### src/rtl/multdiv_if.sv
// Start/operand/result bundle between the execute stage and the multiply/divide unit.
interface multdiv_if #(parameter int WIDTH = 32);
    logic             ctrl_MULT;
    logic             ctrl_DIV;
    logic [WIDTH-1:0] data_operandA;
    logic [WIDTH-1:0] data_operandB;
    logic [WIDTH-1:0] data_result;
    logic             data_exception;
    logic             data_resultRDY;
    logic             busy;

    modport master (
        output ctrl_MULT, ctrl_DIV, data_operandA, data_operandB,
        input  data_result, data_exception, data_resultRDY, busy
    );
    modport slave (
        input  ctrl_MULT, ctrl_DIV, data_operandA, data_operandB,
        output data_result, data_exception, data_resultRDY, busy
    );
endinterface

### src/rtl/multdiv.sv
// Iterative signed multiply (shift-add) / divide (restoring) unit, WIDTH cycles per operation.
// Both operate on magnitudes; the sign and overflow fix-up is folded into the final iteration.
module multdiv #(
    parameter int WIDTH = 32
) (
    input  logic     clock,
    input  logic     reset,
    multdiv_if.slave bus
);
    localparam int CW = $clog2(WIDTH) + 1;

    typedef enum logic [1:0] {IDLE, MUL, DIV, DONE} state_t;

    state_t             state, state_nxt;
    logic [CW-1:0]      cnt;
    logic               start_mul, start_div, last;
    logic [WIDTH-1:0]   abs_a, abs_b;

    logic               neg;
    logic [2*WIDTH-1:0] mcand, acc;
    logic [WIDTH-1:0]   opb, rem, quo;
    logic [WIDTH-1:0]   result_q;
    logic               exc_q;
    logic               busy_c, rdy_c;

    assign start_mul = bus.ctrl_MULT & ~bus.ctrl_DIV;
    assign start_div = bus.ctrl_DIV & ~bus.ctrl_MULT;
    assign last      = (cnt == CW'(WIDTH - 1));
    assign abs_a     = bus.data_operandA[WIDTH-1] ? -bus.data_operandA : bus.data_operandA;
    assign abs_b     = bus.data_operandB[WIDTH-1] ? -bus.data_operandB : bus.data_operandB;

    // Multiply step: opb is the multiplier, shifted right while mcand shifts left.
    logic [2*WIDTH-1:0] acc_nxt, prod;
    logic               mul_exc;
    assign acc_nxt = acc + (opb[0] ? mcand : '0);
    assign prod    = neg ? -acc_nxt : acc_nxt;
    assign mul_exc = (prod[2*WIDTH-1:WIDTH] != {WIDTH{prod[WIDTH-1]}});

    // Divide step: opb is the divisor, quo starts as the dividend and fills with quotient bits.
    logic [WIDTH:0]   sh;
    logic [WIDTH-1:0] diff, rem_nxt, quo_nxt, quo_sgn;
    logic             fits, div_zero, div_exc;
    assign sh       = {rem, quo[WIDTH-1]};
    assign fits     = (sh >= {1'b0, opb});
    assign diff     = sh[WIDTH-1:0] - opb;
    assign rem_nxt  = fits ? diff : sh[WIDTH-1:0];
    assign quo_nxt  = {quo[WIDTH-2:0], fits};
    assign quo_sgn  = neg ? -quo_nxt : quo_nxt;
    assign div_zero = (opb == '0);
    // Only most-negative / -1 yields a positive magnitude with the top bit set.
    assign div_exc  = div_zero | (quo_nxt[WIDTH-1] & ~neg);

    always_ff @(posedge clock or negedge reset) begin
        if (!reset) state <= IDLE;
        else        state <= state_nxt;
    end

    always_comb begin
        state_nxt = state;
        if (start_mul)      state_nxt = MUL;
        else if (start_div) state_nxt = DIV;
        else begin
            case (state)
                MUL, DIV: if (last) state_nxt = DONE;
                DONE:     state_nxt = IDLE;
                default:  state_nxt = IDLE;
            endcase
        end
    end

    always_comb begin
        busy_c = 1'b0;
        rdy_c  = 1'b0;
        case (state)
            MUL, DIV: busy_c = 1'b1;
            DONE:     rdy_c  = 1'b1;
            default:  ;
        endcase
    end

    always_ff @(posedge clock or negedge reset) begin
        if (!reset) begin
            cnt      <= '0;
            neg      <= 1'b0;
            mcand    <= '0;
            acc      <= '0;
            opb      <= '0;
            rem      <= '0;
            quo      <= '0;
            result_q <= '0;
            exc_q    <= 1'b0;
        end else if (start_mul || start_div) begin
            cnt   <= '0;
            neg   <= bus.data_operandA[WIDTH-1] ^ bus.data_operandB[WIDTH-1];
            mcand <= {{WIDTH{1'b0}}, abs_a};
            acc   <= '0;
            opb   <= abs_b;
            rem   <= '0;
            quo   <= abs_a;
        end else if (state == MUL) begin
            cnt   <= cnt + 1'b1;
            acc   <= acc_nxt;
            mcand <= mcand << 1;
            opb   <= opb >> 1;
            if (last) begin
                result_q <= prod[WIDTH-1:0];
                exc_q    <= mul_exc;
            end
        end else if (state == DIV) begin
            cnt <= cnt + 1'b1;
            rem <= rem_nxt;
            quo <= quo_nxt;
            if (last) begin
                result_q <= div_zero ? '0 : quo_sgn;
                exc_q    <= div_exc;
            end
        end
    end

    assign bus.data_result    = result_q;
    assign bus.data_exception = exc_q;
    assign bus.data_resultRDY = rdy_c;
    assign bus.busy           = busy_c;
endmodule

### src/flat_wrapper.sv
// flat-port wrapper written by rule: the top's interface ports become plain ports
module multdiv_flat 
#(
    parameter int WIDTH = 32
)
  (clock, reset, bus_ctrl_MULT, bus_ctrl_DIV, bus_data_operandA, bus_data_operandB, bus_data_result, bus_data_exception, bus_data_resultRDY, bus_busy);
  multdiv_if #(.WIDTH(WIDTH)) bus_i ();
  input  logic clock;
  input  logic reset;
  input wire logic [$bits(bus_i.ctrl_MULT)-1:0] bus_ctrl_MULT;
  input wire logic [$bits(bus_i.ctrl_DIV)-1:0] bus_ctrl_DIV;
  input wire logic [$bits(bus_i.data_operandA)-1:0] bus_data_operandA;
  input wire logic [$bits(bus_i.data_operandB)-1:0] bus_data_operandB;
  output wire logic [$bits(bus_i.data_result)-1:0] bus_data_result;
  output wire logic [$bits(bus_i.data_exception)-1:0] bus_data_exception;
  output wire logic [$bits(bus_i.data_resultRDY)-1:0] bus_data_resultRDY;
  output wire logic [$bits(bus_i.busy)-1:0] bus_busy;
  assign bus_i.ctrl_MULT = bus_ctrl_MULT;
  assign bus_i.ctrl_DIV = bus_ctrl_DIV;
  assign bus_i.data_operandA = bus_data_operandA;
  assign bus_i.data_operandB = bus_data_operandB;
  assign bus_data_result = bus_i.data_result;
  assign bus_data_exception = bus_i.data_exception;
  assign bus_data_resultRDY = bus_i.data_resultRDY;
  assign bus_busy = bus_i.busy;
  multdiv #(.WIDTH(WIDTH)) u_core (.clock(clock), .reset(reset), .bus(bus_i));
endmodule
### config.mk
export PLATFORM = asap7
export DESIGN_NAME = multdiv_flat
export DESIGN_NICKNAME = d
export VERILOG_FILES = /design/src/rtl/multdiv_if.sv /design/src/rtl/multdiv.sv /design/src/flat_wrapper.sv
export SDC_FILE = /design/constraint.sdc
export NUM_CORES = 1
export LEC_CHECK = 0
export BUFFER_PORTS_ARGS = -buffer_cell BUFx4_ASAP7_75t_R
export CAP_MARGIN = 20
export CORE_MARGIN = 3
export CORE_UTILIZATION = 30
export CORNER = TC
export DETAILED_ROUTE_END_ITERATION = 10
export PLACE_DENSITY = 0.49
export SLEW_MARGIN = 20
export SYNTH_ARGS = -nofsm -noshare
export SYNTH_HDL_FRONTEND = slang
export SYNTH_SLANG_ARGS = --single-unit
### constraint.sdc
# times in ps, capacitances in fF
create_clock -name clock -period 2980 [get_ports clock]
set_input_delay 149 -clock clock [delete_from_list [all_inputs] [get_ports clock]]
set_output_delay 149 -clock clock [all_outputs]
set_load 0.5 [all_outputs]
======== Word-level counts from Yosys, hierarchy flattened ========
Cells that the tools add are included.
word-level totals
  register bits after elaboration ......... 266
  latch bits .............................. 0
  memory bits (writable) .................. 0
  ROM bits ................................ 0
  bits of input ports ..................... 68
  output and inout bits ................... 35
  word-level logic and storage cells ...... 79
  memories ................................ 0
operators by class
  $add $sub $neg .......................... 7
  multipliers ............................. 0
  divide/modulo/power cells ............... 0
  magnitude comparators ................... 1
  equality and inequality tests ........... 7
  shifts and indexed selects .............. 0
  muxes and demuxes ....................... 36
  bitwise gates (word level) .............. 9
  reduce and logical (&&, ||, !) cells .... 9
operators with widths
  operator               count
  $mux W32               17
  $mux W64               6
  $neg A32 Y32           3
  $add A64 B64 Y64       1
  $neg A64 Y64           1
  $ge A33 B32 Y1         1
  $logic_not A32 Y1      1
  $ne A32 B32 Y1         1
  $sub A32 B32 Y32       1
  $mux W6                3
  $mux W2                4
  $add A6 B1 Y6 const B  1
  $eq A6 B5 Y1 const B   1
  $mux W1                6
  $reduce_bool A2 Y1     3
  $eq A2 B2 Y1 const B   2
  $ne A4 B1 Y1 const B   1
  $not A1 Y1             4
  $and A1 B1 Y1          3
  $reduce_and A3 Y1      1
  $reduce_bool A3 Y1     1
  $eq A2 B1 Y1 const B   1
  $ne A2 B1 Y1 const B   1
  $reduce_and A2 Y1      1
  other kinds (4)        4

======== Logic depth before layout (Yosys ltp) ========
Gate-level depths: netlist (run 1).
  depth in word-level cells ............... 7
  mapped depth ............................ 30
  gate-level depth less buffers ........... 21

======== Least setup slack after synthesis (run 1) ========
Ideal clock, no wire load.
  path kind ............................... register -> register
  start point ............................. register u_core.opb[0]
  end point ............................... register u_core.exc_q, in the netlist u_core.bus.data_exception
  library setup time ...................... 8.8 ps
  arrival time ............................ 1062.3 ps
  required time ........................... 2971.2 ps
  path slack .............................. 1908.9 ps
  cell stages (with the launch flop) ...... 29
  path buffers ............................ 9
  period minus slack after synthesis ...... 1071.1 ps
  path through ............................ DFFASRHQNx1 -> BUFx6f -> BUFx12f -> BUFx2 -> BUFx2 -> BUFx2 -> BUFx2 -> BUFx2 -> BUFx2 -> BUFx2 -> OR2x2 -> FAx1 -> XOR2x2 -> XNOR2x2 -> OR3x1 -> OR3x1 -> AO221x1 -> AOI221x1 -> AND4x2 -> AND5x2 -> AND5x2 -> AND5x2 -> AND5x1 -> OR2x2 -> XNOR2x2 -> OR4x1 -> OR4x1 -> AO21x1 -> OA31x2
on the way
  cells in the longest elaborated chain, start to end .. 7
  elaborated cells on any way between the ends .. 11
  classes of those cells .................. add/sub: 2; eq/ne: 1; mux: 6; bitwise: 1; reduce/logical: 1
RTL lines
  element                 RTL line        text
  start, declared         multdiv.sv:21   logic [WIDTH-1:0] opb, rem, quo;
  start signal, assigned  multdiv.sv:97   opb <= abs_b;
  start signal, assigned  multdiv.sv:104  opb <= opb >> 1;
  $mux W64                multdiv.sv:35   assign acc_nxt = acc + (opb[0] ? mcand : '0);
  $add A64 B64 Y64        multdiv.sv:35
  $neg A64 Y64            multdiv.sv:36   assign prod = neg ? -acc_nxt : acc_nxt;
  $mux W64                multdiv.sv:36
  $ne A32 B32 Y1          multdiv.sv:37   assign mul_exc = (prod[2*WIDTH-1:WIDTH] != {WIDTH{prod[WIDTH-1]}});
  $mux W1                 multdiv.sv:105  if (last) begin
  $mux W1 (*)             multdiv.sv:100  end else if (state == MUL) begin
  end signal, assigned    multdiv.sv:107  exc_q <= mul_exc;
  end signal, assigned    multdiv.sv:115  exc_q <= div_exc;
  end, declared           multdiv.sv:23   logic exc_q;
Mark *: on every way between the ends. The rest lies on a longest branch, timed or not. The select of a mux whose other input is x is not followed.
A chain may end at the register's enable or synchronous reset.

======== Worst setup path in the final report (run 1) ========
Ends and elaborated chain as after synthesis.

==> metrics.md, run 1 <==
| Metric | Value |
|---|---|
| Maxcap violations | 0 |
| CTS Hold Bufs | 0 |
| Setup crit end kind | flop |
| Yosys warns | 1 |
| Postcts setup bufs | 0 |
| Post-CTS Resized | 0 |
| Diodes inserted | 0 |
| Via count | 32000 |
| Worst setup SP type | flop |
| Max Root-Sink Buffers | 3 |
| FF+latch count, synth | 266 |
| Die Ht | 42.9 um |
| Ys async rst share | 1.00 |
| Drt total wl | 12100 um |
| Layout area overhead | 6.93% |
| First-pass DRT Iterations | 4 |
| Cell Rows | 135 |
| Worst Path Arrival | 1116 ps |
| Post-synth top flop | DFFASRHQNx1 |
| Slew HR | 0.238 |
| Worst Max-Slew Pin Slew | 244 ps |
| Critical Path RT | 3066 ps |
| Final setup viols | 0 |
| Crit path max fanout | 58 |
| Clock skew | 11.4 ps |
| Post-synth cell types | 47 |
| Vias in the first global route | 27000 |
| Seq/Total Area, Yosys | 0.247 |
| Post-synth top area cell | DFFASRHQNx1 |
| Commonest cells in the netlist | 374 x AO21x1, 266 x DFFASRHQNx1, 260 x XNOR2x2 |
| Synth top area cells | DFFASRHQNx1 25%, XNOR2x2 10%, AO21x1 8.0% |
| CTS H-tree lvls | 1 |
| Post-synth top area share | 0.247 |
| Clk Latency, worst-skew pair | 98 ps |
| Post-Synthesis Cells | 3212 |
| First-pass GRT wire length | 17300 um |
| Count leader, synth | AO21x1 |
| Placed Cells | 3724 |
| Post-placement cell area | 426 um2 |
| Avg Vias per Cell | 8.49 |
| Setup TNS Final | 0 ps |
| Final cell count without fillers | 3764 |
| Share of cells above drive strength 1 | 0.372 |
| Critical path type | flop to flop |
| GP Congestion | 0.610 |
| Final Hold Viols | 0 |
| DP HPWL | 8970 um |
| Fmax | 0.971 GHz |
| Avg Cell Area, Syn | 0.127 um2 |
| Port Buffers | 102 |
| Nets | 3483 |
| Drt wl/cell | 3.20 um |
| Clock transition at path regs | 15 ps |
| Status | complete, no violations |
| Util after Layout | 0.325 |
| RSZ-0062 raised after global routing | no |
| Die area | 1840 um2 |
| Antenna Nets Post-Route | 0 |
| TritonCTS Sinks | 266 |
| VDD IR max | 0.372 mV |
| GRT overflow | 0 |
| Core ar. | 1340 um2 |
| Largest net degree at the start of global routing | 109 |
| CTS Buf Count | 20 |
| Residual DRC | 0 |
| CTS tree | done |
| Initial Utilization | 0.304 |
| GRT Util Overall | 0.0747 |
| Area of the mapped netlist | 408 um2 |
| Fin. max-slew vios | 0 |
| Power density cells | 1120 nW/um2 |
| CTS root buf | BUFx8 |
| I/O pin total | 103 |
| Finished Cell Area | 436 um2 |
| Leakage | 345 nW |
| HP Class | flop to flop |
| Die Wd | 42.9 um |
| Final period utilization | 0.346 |
| Minimum clock period | 1030 ps |
| DRT iter0 DRCs | 918 |
## registers in the layout, indices dropped and copies added, names as in the netlist
| name | flops |
|---|---|
| u_core.rem | 32 |
| u_core.opb | 32 |
| u_core.neg | 1 |
| u_core.acc | 64 |
| u_core.state | 2 |
| u_core.quo | 32 |
| u_core.mcand | 64 |
| u_core.bus.data_result | 32 |
| u_core.cnt | 6 |
| u_core.bus.data_exception | 1 |
## metrics by stage
stage	power (mW)	worst slack, ps	hold slack [ps]
3_3_place_gp	0.387	1974	57.1
5_1_grt	0.504	1928	59.1
4_1_cts	0.486	1965	57.1
3_5_place_dp	0.386	1973	56.6
6_report	0.486	1950	56.5
2_1_floorplan	0.350	1909	54.4
## kinds of logic after synthesis
kind of cell | Yosys count | share of synthesized area
AO/OA/AOI/OAI | 1044 | 0.287
AND/OR/NAND/NOR | 1012 | 0.230
adder cells (fa/ha/maj) | 58 | 0.0192
XOR/XNOR | 387 | 0.152
buffers and inverters | 444 | 0.0641
flip-flops | 266 | 0.247
other | 1 | 0.000107
## layer usage
| layer | wire, um | global-route usage | up-vias |
|---|---|---|---|
| M3 | 5620 | 0.145 | 1628 |
| M4 | 1140 | 0.0226 | 112 |
| M5 | 143 | 0.00720 | 2 |
| M7 | 1 | 0 | - |
| M6 | 0 | 0 | 2 |
| M2 | 5150 | 0.187 | 18700 |
| M1 | - | - | 11500 |
## final cells by class
class,count,area [um2]
tap,338,9.86
clock buffer,28,7.35
fill,6521,907
multi-input combinational,2501,281
tie,266,11.6
timing repair buffer,131,14.6
inverter,226,9.91
clock inverter,8,1.06
sequential,266,101
## worst max-delay path: stages (launching register included)
cell	delay, ps
DFFASRHQNx1	106
BUFx3	102
BUFx3	85
NOR2x1	45
XNOR2x2	36
AO32x1	42
AO21x1	40
AO21x1	48
OAI21x1	33
AO21x1	39
AND4x1	41
AND5x2	53
AND5x2	54
AND5x1	55
OR2x2	28
XNOR2x2	36
OR4x1	38
OR4x1	38
AO21x1	25
OA31x2	25
## layout by cell type, fill, tap and decap left out, drive strengths merged, types with 26 or more instances in the layout
cell type	synthesis	routed
BUF	218	159
OAI22	32	32
AND3	101	101
AO221	60	60
AO22	26	26
OAI21	77	77
AND5	31	31
AOI21	44	44
NOR2	160	160
XOR2	126	126
AO21	374	374
MAJ	55	55
OA211	177	177
OA21	136	136
OR2	74	74
AND2	235	235
INV	226	233
OR4	28	28
TIEHI	1	266
AND4	51	51
NAND2	178	178
XNOR2	261	261
AO32	57	57
OR3	115	115
DFFASRHQN	266	266
## worst paths after layout
check | slack, ps | startpoint | to | cells after the start
setup / recovery | 1950 | u_core.opb[0]$_DFFE_PN0P_ | u_core.bus.data_exception$_DFFE_PN0P_ | 19
hold / removal | 56 | u_core.cnt[5]$_DFFE_PN0P_ | u_core.cnt[5]$_DFFE_PN0P_ | 1
setup reg to reg | 1950 | u_core.opb[0]$_DFFE_PN0P_ | u_core.bus.data_exception$_DFFE_PN0P_ | 19
hold reg to reg | 56 | u_core.cnt[5]$_DFFE_PN0P_ | u_core.cnt[5]$_DFFE_PN0P_ | 1
max in group asynchronous | 2741 | reset | u_core.rem[16]$_DFFE_PN0P_ | 3
min in group asynchronous | 66 | reset | u_core.mcand[45]$_DFFE_PN0P_ | 1
## where the power goes
part           internal (mW)  switching (mW)  leakage [nW]
Clock                 0.0530          0.0460          12.4
Sequential            0.0954          0.0296          42.3
Combinational          0.130           0.132           290
Note: power is estimated with default switching activity, not from simulation.
==> run 2: changes to the inputs <==
clock period = 1080 ps   (was 2980 ps; I/O delays follow)
==> run 2 against run 1 <==
The run now ends with slew limit unresolved. Critical path type unchanged. Fmax grew 3.8%. Clock skew up 2.2 ps. Global-route usage barely moved. Sequential power increased to 2.7 times the previous value.
==> metrics.md, run 2 (synthesis results as in run 1) <==
| Metric | Value |
|---|---|
| Status | finished with violations |
| Failing checks | slew limit |
| Die Ht | 42.9 um (unchanged) |
| Setup crit end kind | flop |
| Slew HR | -0.0211 (-0.259) |
| WL M3 | 5730 um (+1.8%) |
| Share of cells above drive strength 1 | 0.381 (+0.00922) |
| M4 Routed Length | 1050 um (-8.1%) |
| Drt total wl | 12000 um (-0.15%) |
| Die area | 1840 um2 (unchanged) |
| TritonCTS Sinks | 266 (unchanged) |
| Antenna Nets Post-Route | 0 (unchanged) |
| DRT M2 WL | 5120 um (-0.74%) |
| GRT overflow | 0 (unchanged) |
| Fin. max-slew vios | 20 (+20) |
| Crit path max fanout | 97 (+67%) |
| Max Root-Sink Buffers | 3 (unchanged) |
| CTS H-tree lvls | 1 (unchanged) |
| I/O pin total | 103 (unchanged) |
| Residual DRC | 0 (unchanged) |
| Vias in the first global route | 27300 (+1.2%) |
| Fill count | 6470 (-0.78%) |
| Port Buffers | 102 (unchanged) |
| Nets | 3534 (+1.5%) |
| Clock transition at path regs | 18 ps (+3 ps) |
| Core ar. | 1340 um2 (unchanged) |
| First-pass DRT Iterations | 4 (unchanged) |
| Die Wd | 42.9 um (unchanged) |
| Avg Vias per Cell | 8.45 (-0.53%) |
| Minimum clock period | 992 ps (-37.5 ps) |
| Diodes inserted | 0 (unchanged) |
| Most frequent CP cell | AND5x2 |
| Clk Latency, worst-skew pair | 102 ps (+4 ps) |
| Power density cells | 3050 nW/um2 (+170%) |
| CTS tree | done |
| Final period utilization | 0.919 (+0.573) |
| VDD IR max | 1.39 mV (+270%) |
| CTS Buf Count | 20 (unchanged) |
| Via count | 32200 (+0.82%) |
| Maxcap violations | 0 (unchanged) |
| Final setup viols | 0 (unchanged) |
| Critical Path RT | 1167 ps (-1899 ps) |
| HP Class | input port to flop |
| PnR worst setup slack | 87.6 ps (-1863 ps) |
| Largest net degree at the start of global routing | 192 (+76%) |
| Cell Rows | 135 (unchanged) |
| GRT Util Overall | 0.0744 (-0.000278) |
| Worst stage delay on the critical path | 93 ps (-14 ps) |
| Worst Path Arrival | 1080 ps (-36 ps) |
| Initial Utilization | 0.304 (unchanged) |
| GP Congestion | 0.587 (-3.8%) |
| Worst Max-Slew Pin Slew | 327 ps (+82.8 ps) |
| CTS root buf | BUFx8 |
| Fmax | 1.01 GHz (+3.8%) |
| DP HPWL | 8800 um (-2.0%) |
| Commonest non-fill, non-tap cells in the layout | 373 x AO21x1, 266 x DFFASRHQNx1, 266 x TIEHIx1, 260 x XNOR2x2, 235 x AND2x2 |
| Clock skew | 13.6 ps (+2.15 ps) |
| Postcts setup bufs | 0 (unchanged) |
| DRT iter0 DRCs | 913 (-0.54%) |
| Setup TNS Final | 0 ps (unchanged) |
| Cell chain of the critical path | BUFx6f, OR3x1, OA211x2, AO32x1, OR3x1, AO221x1, AOI221x1, AND4x2, AND5x2, AND5x2, AND5x2, AND5x1, OR2x2, XNOR2x2, OR4x1, OR4x1, AO21x1, OA31x2 |
| Top flop regs | u_core.acc: 64 flops, u_core.mcand: 64 flops |
| Most common cell after layout, fill and taps aside | AO21x1 |
| Final Hold Viols | 0 (unchanged) |
| Critical path type | flop to flop |
| Worst setup SP type | flop |
| CTS Hold Bufs | 52 (+52) |
| Pre-CTS setup slack | 189 ps (-1784 ps) |
| RSZ-0062 raised after global routing | no |
| Drt wl/cell | 3.16 um (-1.5%) |
| First-pass GRT wire length | 17200 um (-0.26%) |
| Leakage | 350 nW (+1.5%) |
| Slowest cell on the critical path | DFFASRHQNx1 |
| Layout area overhead | 8.15% |
==> run 2: path summary, 6_finish.rpt <==
path                                      startpoint                                     to  slack, ps  cells past startpoint
hold reg to reg            u_core.cnt[5]$_DFFE_PN0P_              u_core.cnt[5]$_DFFE_PN0P_         57                      1
setup / recovery           u_core.opb[0]$_DFFE_PN0P_  u_core.bus.data_exception$_DFFE_PN0P_         88                     18
hold / removal                 bus_data_operandA[30]             u_core.quo[31]$_DFFE_PN0P_          9                      4
setup reg to reg           u_core.opb[0]$_DFFE_PN0P_  u_core.bus.data_exception$_DFFE_PN0P_         88                     18
min in group asynchronous                      reset             u_core.opb[18]$_DFFE_PN0P_         14                      3
max in group asynchronous                      reset             u_core.opb[20]$_DFFE_PN0P_        924                      4
==> run 2: routing by layer <==
layer  share of wire  vias up  GRT usage
M2              0.42    18900      0.186
M6           0.00042        0          0
M3              0.48     1619      0.148
M4             0.087      102     0.0190
M7                 0        -          0
M5             0.012        2    0.00680
M1                 -    11600          -
==> run 2: area by class of cell <==
type | instances | area (um2) | area share
sequential | 266 | 101 | 0.229
tie | 266 | 11.6 | 0.0264
tap | 338 | 9.86 | 0.0224
timing repair buffer | 182 | 19.1 | 0.0433
multi-input combinational | 2501 | 281 | 0.637
inverter | 226 | 9.91 | 0.0225
clock buffer | 24 | 6.79 | 0.0154
clock inverter | 12 | 2.08 | 0.00473
==> run 2: critical path, delay by kind of cell, from the launching register on <==
kind                      cells  cell delay (ps)
AOI/OAI and AO/OA             6              211
DFF                           1               93
buffers and inverters         1               44
and+or+nand+nor              10              490
xor gates and xnor gates      1               36
==> run 2: where the power goes <==
part	internal (mW)	switching, mW	total [mW]
clock	0.141	0.132	0.273
combinational	0.363	0.366	0.729
sequential	0.263	0.0802	0.343
total	0.767	0.578	1.35
==> run 2: per-stage QoR <==
stage	total power, mW	utilization	hold WS [ps]	cell area (um2)	instances
2_1_floorplan	0.966	-	32.8	419	3477
3_3_place_gp	1.06	0.317	55.5	426	3722
3_5_place_dp	1.06	0.317	57.3	426	3722
4_1_cts	1.34	0.327	0.104	439	3810
5_1_grt	1.39	0.328	0.675	441	3815
6_report	1.35	0.328	9.39	441	3815
==> run 3: changes to the inputs <==
clock period = 1274 ps   (was 1080 ps; I/O delays follow)
==> run 3 against run 2 <==
The run still ends with slew limit unresolved. Sequential power fell by 15%. Largest cell class unchanged. Clock power decreased by 16%. Hold slack worse by 2.0 ps. Fmax fell by 0.95%. Largest power group unchanged. Sequential share of layout area grew 0.15 points. Global-route usage about the same. Critical path depth stayed put.
==> metrics.md, run 3 (synthesis results as in run 1) <==
| Metric | Value |
|---|---|
| Maxcap violations | 0 (unchanged) |
| Slew HR | -0.0629 (-0.0418) |
| Vias in the first global route | 27000 (-1.3%) |
| First-pass GRT wire length | 17200 um (-0.19%) |
| Diodes inserted | 0 (unchanged) |
| PnR worst setup slack | 272 ps (+184 ps) |
| First-pass DRT Iterations | 5 (+1) |
| Port Buffers | 102 (unchanged) |
| Minimum clock period | 1002 ps (+9.54 ps) |
| TritonCTS Sinks | 266 (unchanged) |
| HP Class | input port to flop |
| Finished Cell Area | 438 um2 (-0.65%) |
| Failing checks | slew limit |
| Pre-CTS setup slack | 386 ps (+197 ps) |
| Worst Path Arrival | 1090 ps (+10 ps) |
| Leakage | 347 nW (-0.96%) |
| GRT Util Overall | 0.0741 (-0.000325) |
| M4 Routed Length | 1060 um (+0.76%) |
| Status | finished with violations |
| Clock transition at path regs | 16 ps (-2 ps) |
| Worst setup SP type | flop |
| Top flop regs | u_core.acc: 64 flops, u_core.mcand: 64 flops |
| Fin. max-slew vios | 27 (+35%) |
| Die area | 1840 um2 (unchanged) |
| Drt wl/cell | 3.19 um (+0.90%) |
| Post-placement cell area | 426 um2 (about the same) |
| Final setup viols | 0 (unchanged) |
| Die Ht | 42.9 um (unchanged) |
| Residual DRC | 0 (unchanged) |
| CTS Buf Count | 20 (unchanged) |
| Share of cells above drive strength 1 | 0.374 (-0.00666) |
| WL M3 | 5690 um (-0.63%) |
| DRT M2 WL | 5130 um (+0.31%) |
| Core ar. | 1340 um2 (unchanged) |
| Critical Path RT | 1362 ps (+195 ps) |
| CTS root buf | BUFx8 |
| DP HPWL | 8820 um (+0.23%) |
| Crit path max fanout | 115 (+19%) |
| Largest net degree at the start of global routing | 192 (unchanged) |
| GP Congestion | 0.588 (+0.15%) |
| CTS H-tree lvls | 1 (unchanged) |
| Commonest non-fill, non-tap cells in the layout | 373 x AO21x1, 266 x DFFASRHQNx1, 266 x TIEHIx1, 260 x XNOR2x2, 235 x AND2x2 |
| Initial Utilization | 0.304 (unchanged) |
| Antenna Nets Post-Route | 0 (unchanged) |
| Worst Max-Slew Pin Slew | 340 ps (+13.4 ps) |
| Cell Rows | 135 (unchanged) |
| Fmax | 0.998 GHz (-0.95%) |
| Avg Vias per Cell | 8.50 (+0.64%) |
| Setup TNS Final | 0 ps (unchanged) |
| Power density cells | 2600 nW/um2 (-15%) |
| CTS tree | done |
| Nets | 3498 (-1.0%) |
| Via count | 32100 (-0.34%) |
| Critical path type | flop to flop |
| Final Hold Viols | 0 (unchanged) |
| RSZ-0062 raised after global routing | no |
| Util after Layout | 0.326 (-0.00213) |
| GRT overflow | 0 (unchanged) |
| Layout area overhead | 7.45% |
| Final period utilization | 0.786 (-0.132) |
| Tot Pwr | 1.14 mW (-16%) |
| Die Wd | 42.9 um (unchanged) |
| Max Root-Sink Buffers | 3 (unchanged) |
| DRT iter0 DRCs | 836 (-8.4%) |
| Most common cell after layout, fill and taps aside | AO21x1 |
| VDD IR max | 0.883 mV (-36%) |
| I/O pin total | 103 (unchanged) |
| Clk Latency, worst-skew pair | 98 ps (-4 ps) |
| Clock skew | 13.0 ps (-0.593 ps) |
| Drt total wl | 12000 um (about the same) |
| Setup crit end kind | flop |
[run 3: changes by cell type in the layout (fill, tap and decap cells not counted), sizes merged]
| cell | previous run | this run |
|---|---|---|
| CKINVDC | 3 | 4 |
| INV | 235 | 230 |
| BUF | 206 | 173 |
[run 3: final timing paths]
| check | from | end | slack [ps] | cells after the start |
|---|---|---|---|---|
| worst max-delay path | u_core.opb[0]$_DFFE_PN0P_ | u_core.bus.data_exception$_DFFE_PN0P_ | 272 | 18 |
| worst min-delay path | bus_data_operandB[29] | u_core.opb[31]$_DFFE_PN0P_ | 7 | 3 |
| worst max register to register | u_core.opb[0]$_DFFE_PN0P_ | u_core.bus.data_exception$_DFFE_PN0P_ | 272 | 18 |
| worst min register to register | u_core.cnt[5]$_DFFE_PN0P_ | u_core.cnt[5]$_DFFE_PN0P_ | 56 | 1 |
| max in group asynchronous | reset | u_core.quo[30]$_DFFE_PN0P_ | 986 | 7 |
| min in group asynchronous | reset | u_core.mcand[42]$_DFFE_PN0P_ | 10 | 4 |
[run 3: repair_timing]
item / 4_1_cts / 5_1_grt
hold buffers: 14 / 1
hold endpoints to repair: 86 / 2
setup buffers: 0 / 0
gates resized for setup: 0 / 0
[run 3: stage by stage]
step | std cells | hold slack (ps)
floorplan | 3477 | 42.5
global placement | 3722 | 56.6
detailed placement | 3722 | 57.1
CTS | 3771 | 0.481
global route | 3778 | 0.569
finish | 3778 | 7.40
[run 3: final cells by class]
class	instances	area (um2)
clock inverter	8	1.71
tap	338	9.86
inverter	226	9.91
timing repair buffer	146	16.2
fill	6481	904
sequential	266	101
multi-input combinational	2501	281
clock buffer	27	7.20
tie	266	11.6
[run 3: critical path, stage by stage (launching register included)]
cell         delay, ps
DFFASRHQNx1         90
BUFx10              52
OR3x1               84
OA211x2             44
AO32x1              37
OR3x1               39
AO221x1             44
AOI221x1            40
AND4x2              50
AND5x2              46
AND5x2              54
AND5x2              55
AND5x1              56
OR2x2               28
XNOR2x2             37
OR4x1               38
OR4x1               39
AO21x1              25
OA31x2              24
[run 3: where the power goes]
part | total (mW) | leakage (nW) | internal [mW] | switching [mW]
Clock | 0.229 | 12.2 | 0.122 | 0.107
Combinational | 0.615 | 293 | 0.306 | 0.309
Sequential | 0.292 | 42.3 | 0.223 | 0.0689
Total | 1.14 | 347 | 0.651 | 0.485
[run 3: routing by layer]
metal	vias to the layer above	part of all wire	track usage
M4	107	0.088	0.0185
M6	0	0	0
M7	-	0	0
M3	1561	0.47	0.147
M1	11500	-	-
M5	0	0.013	0.00752
M2	18900	0.43	0.185
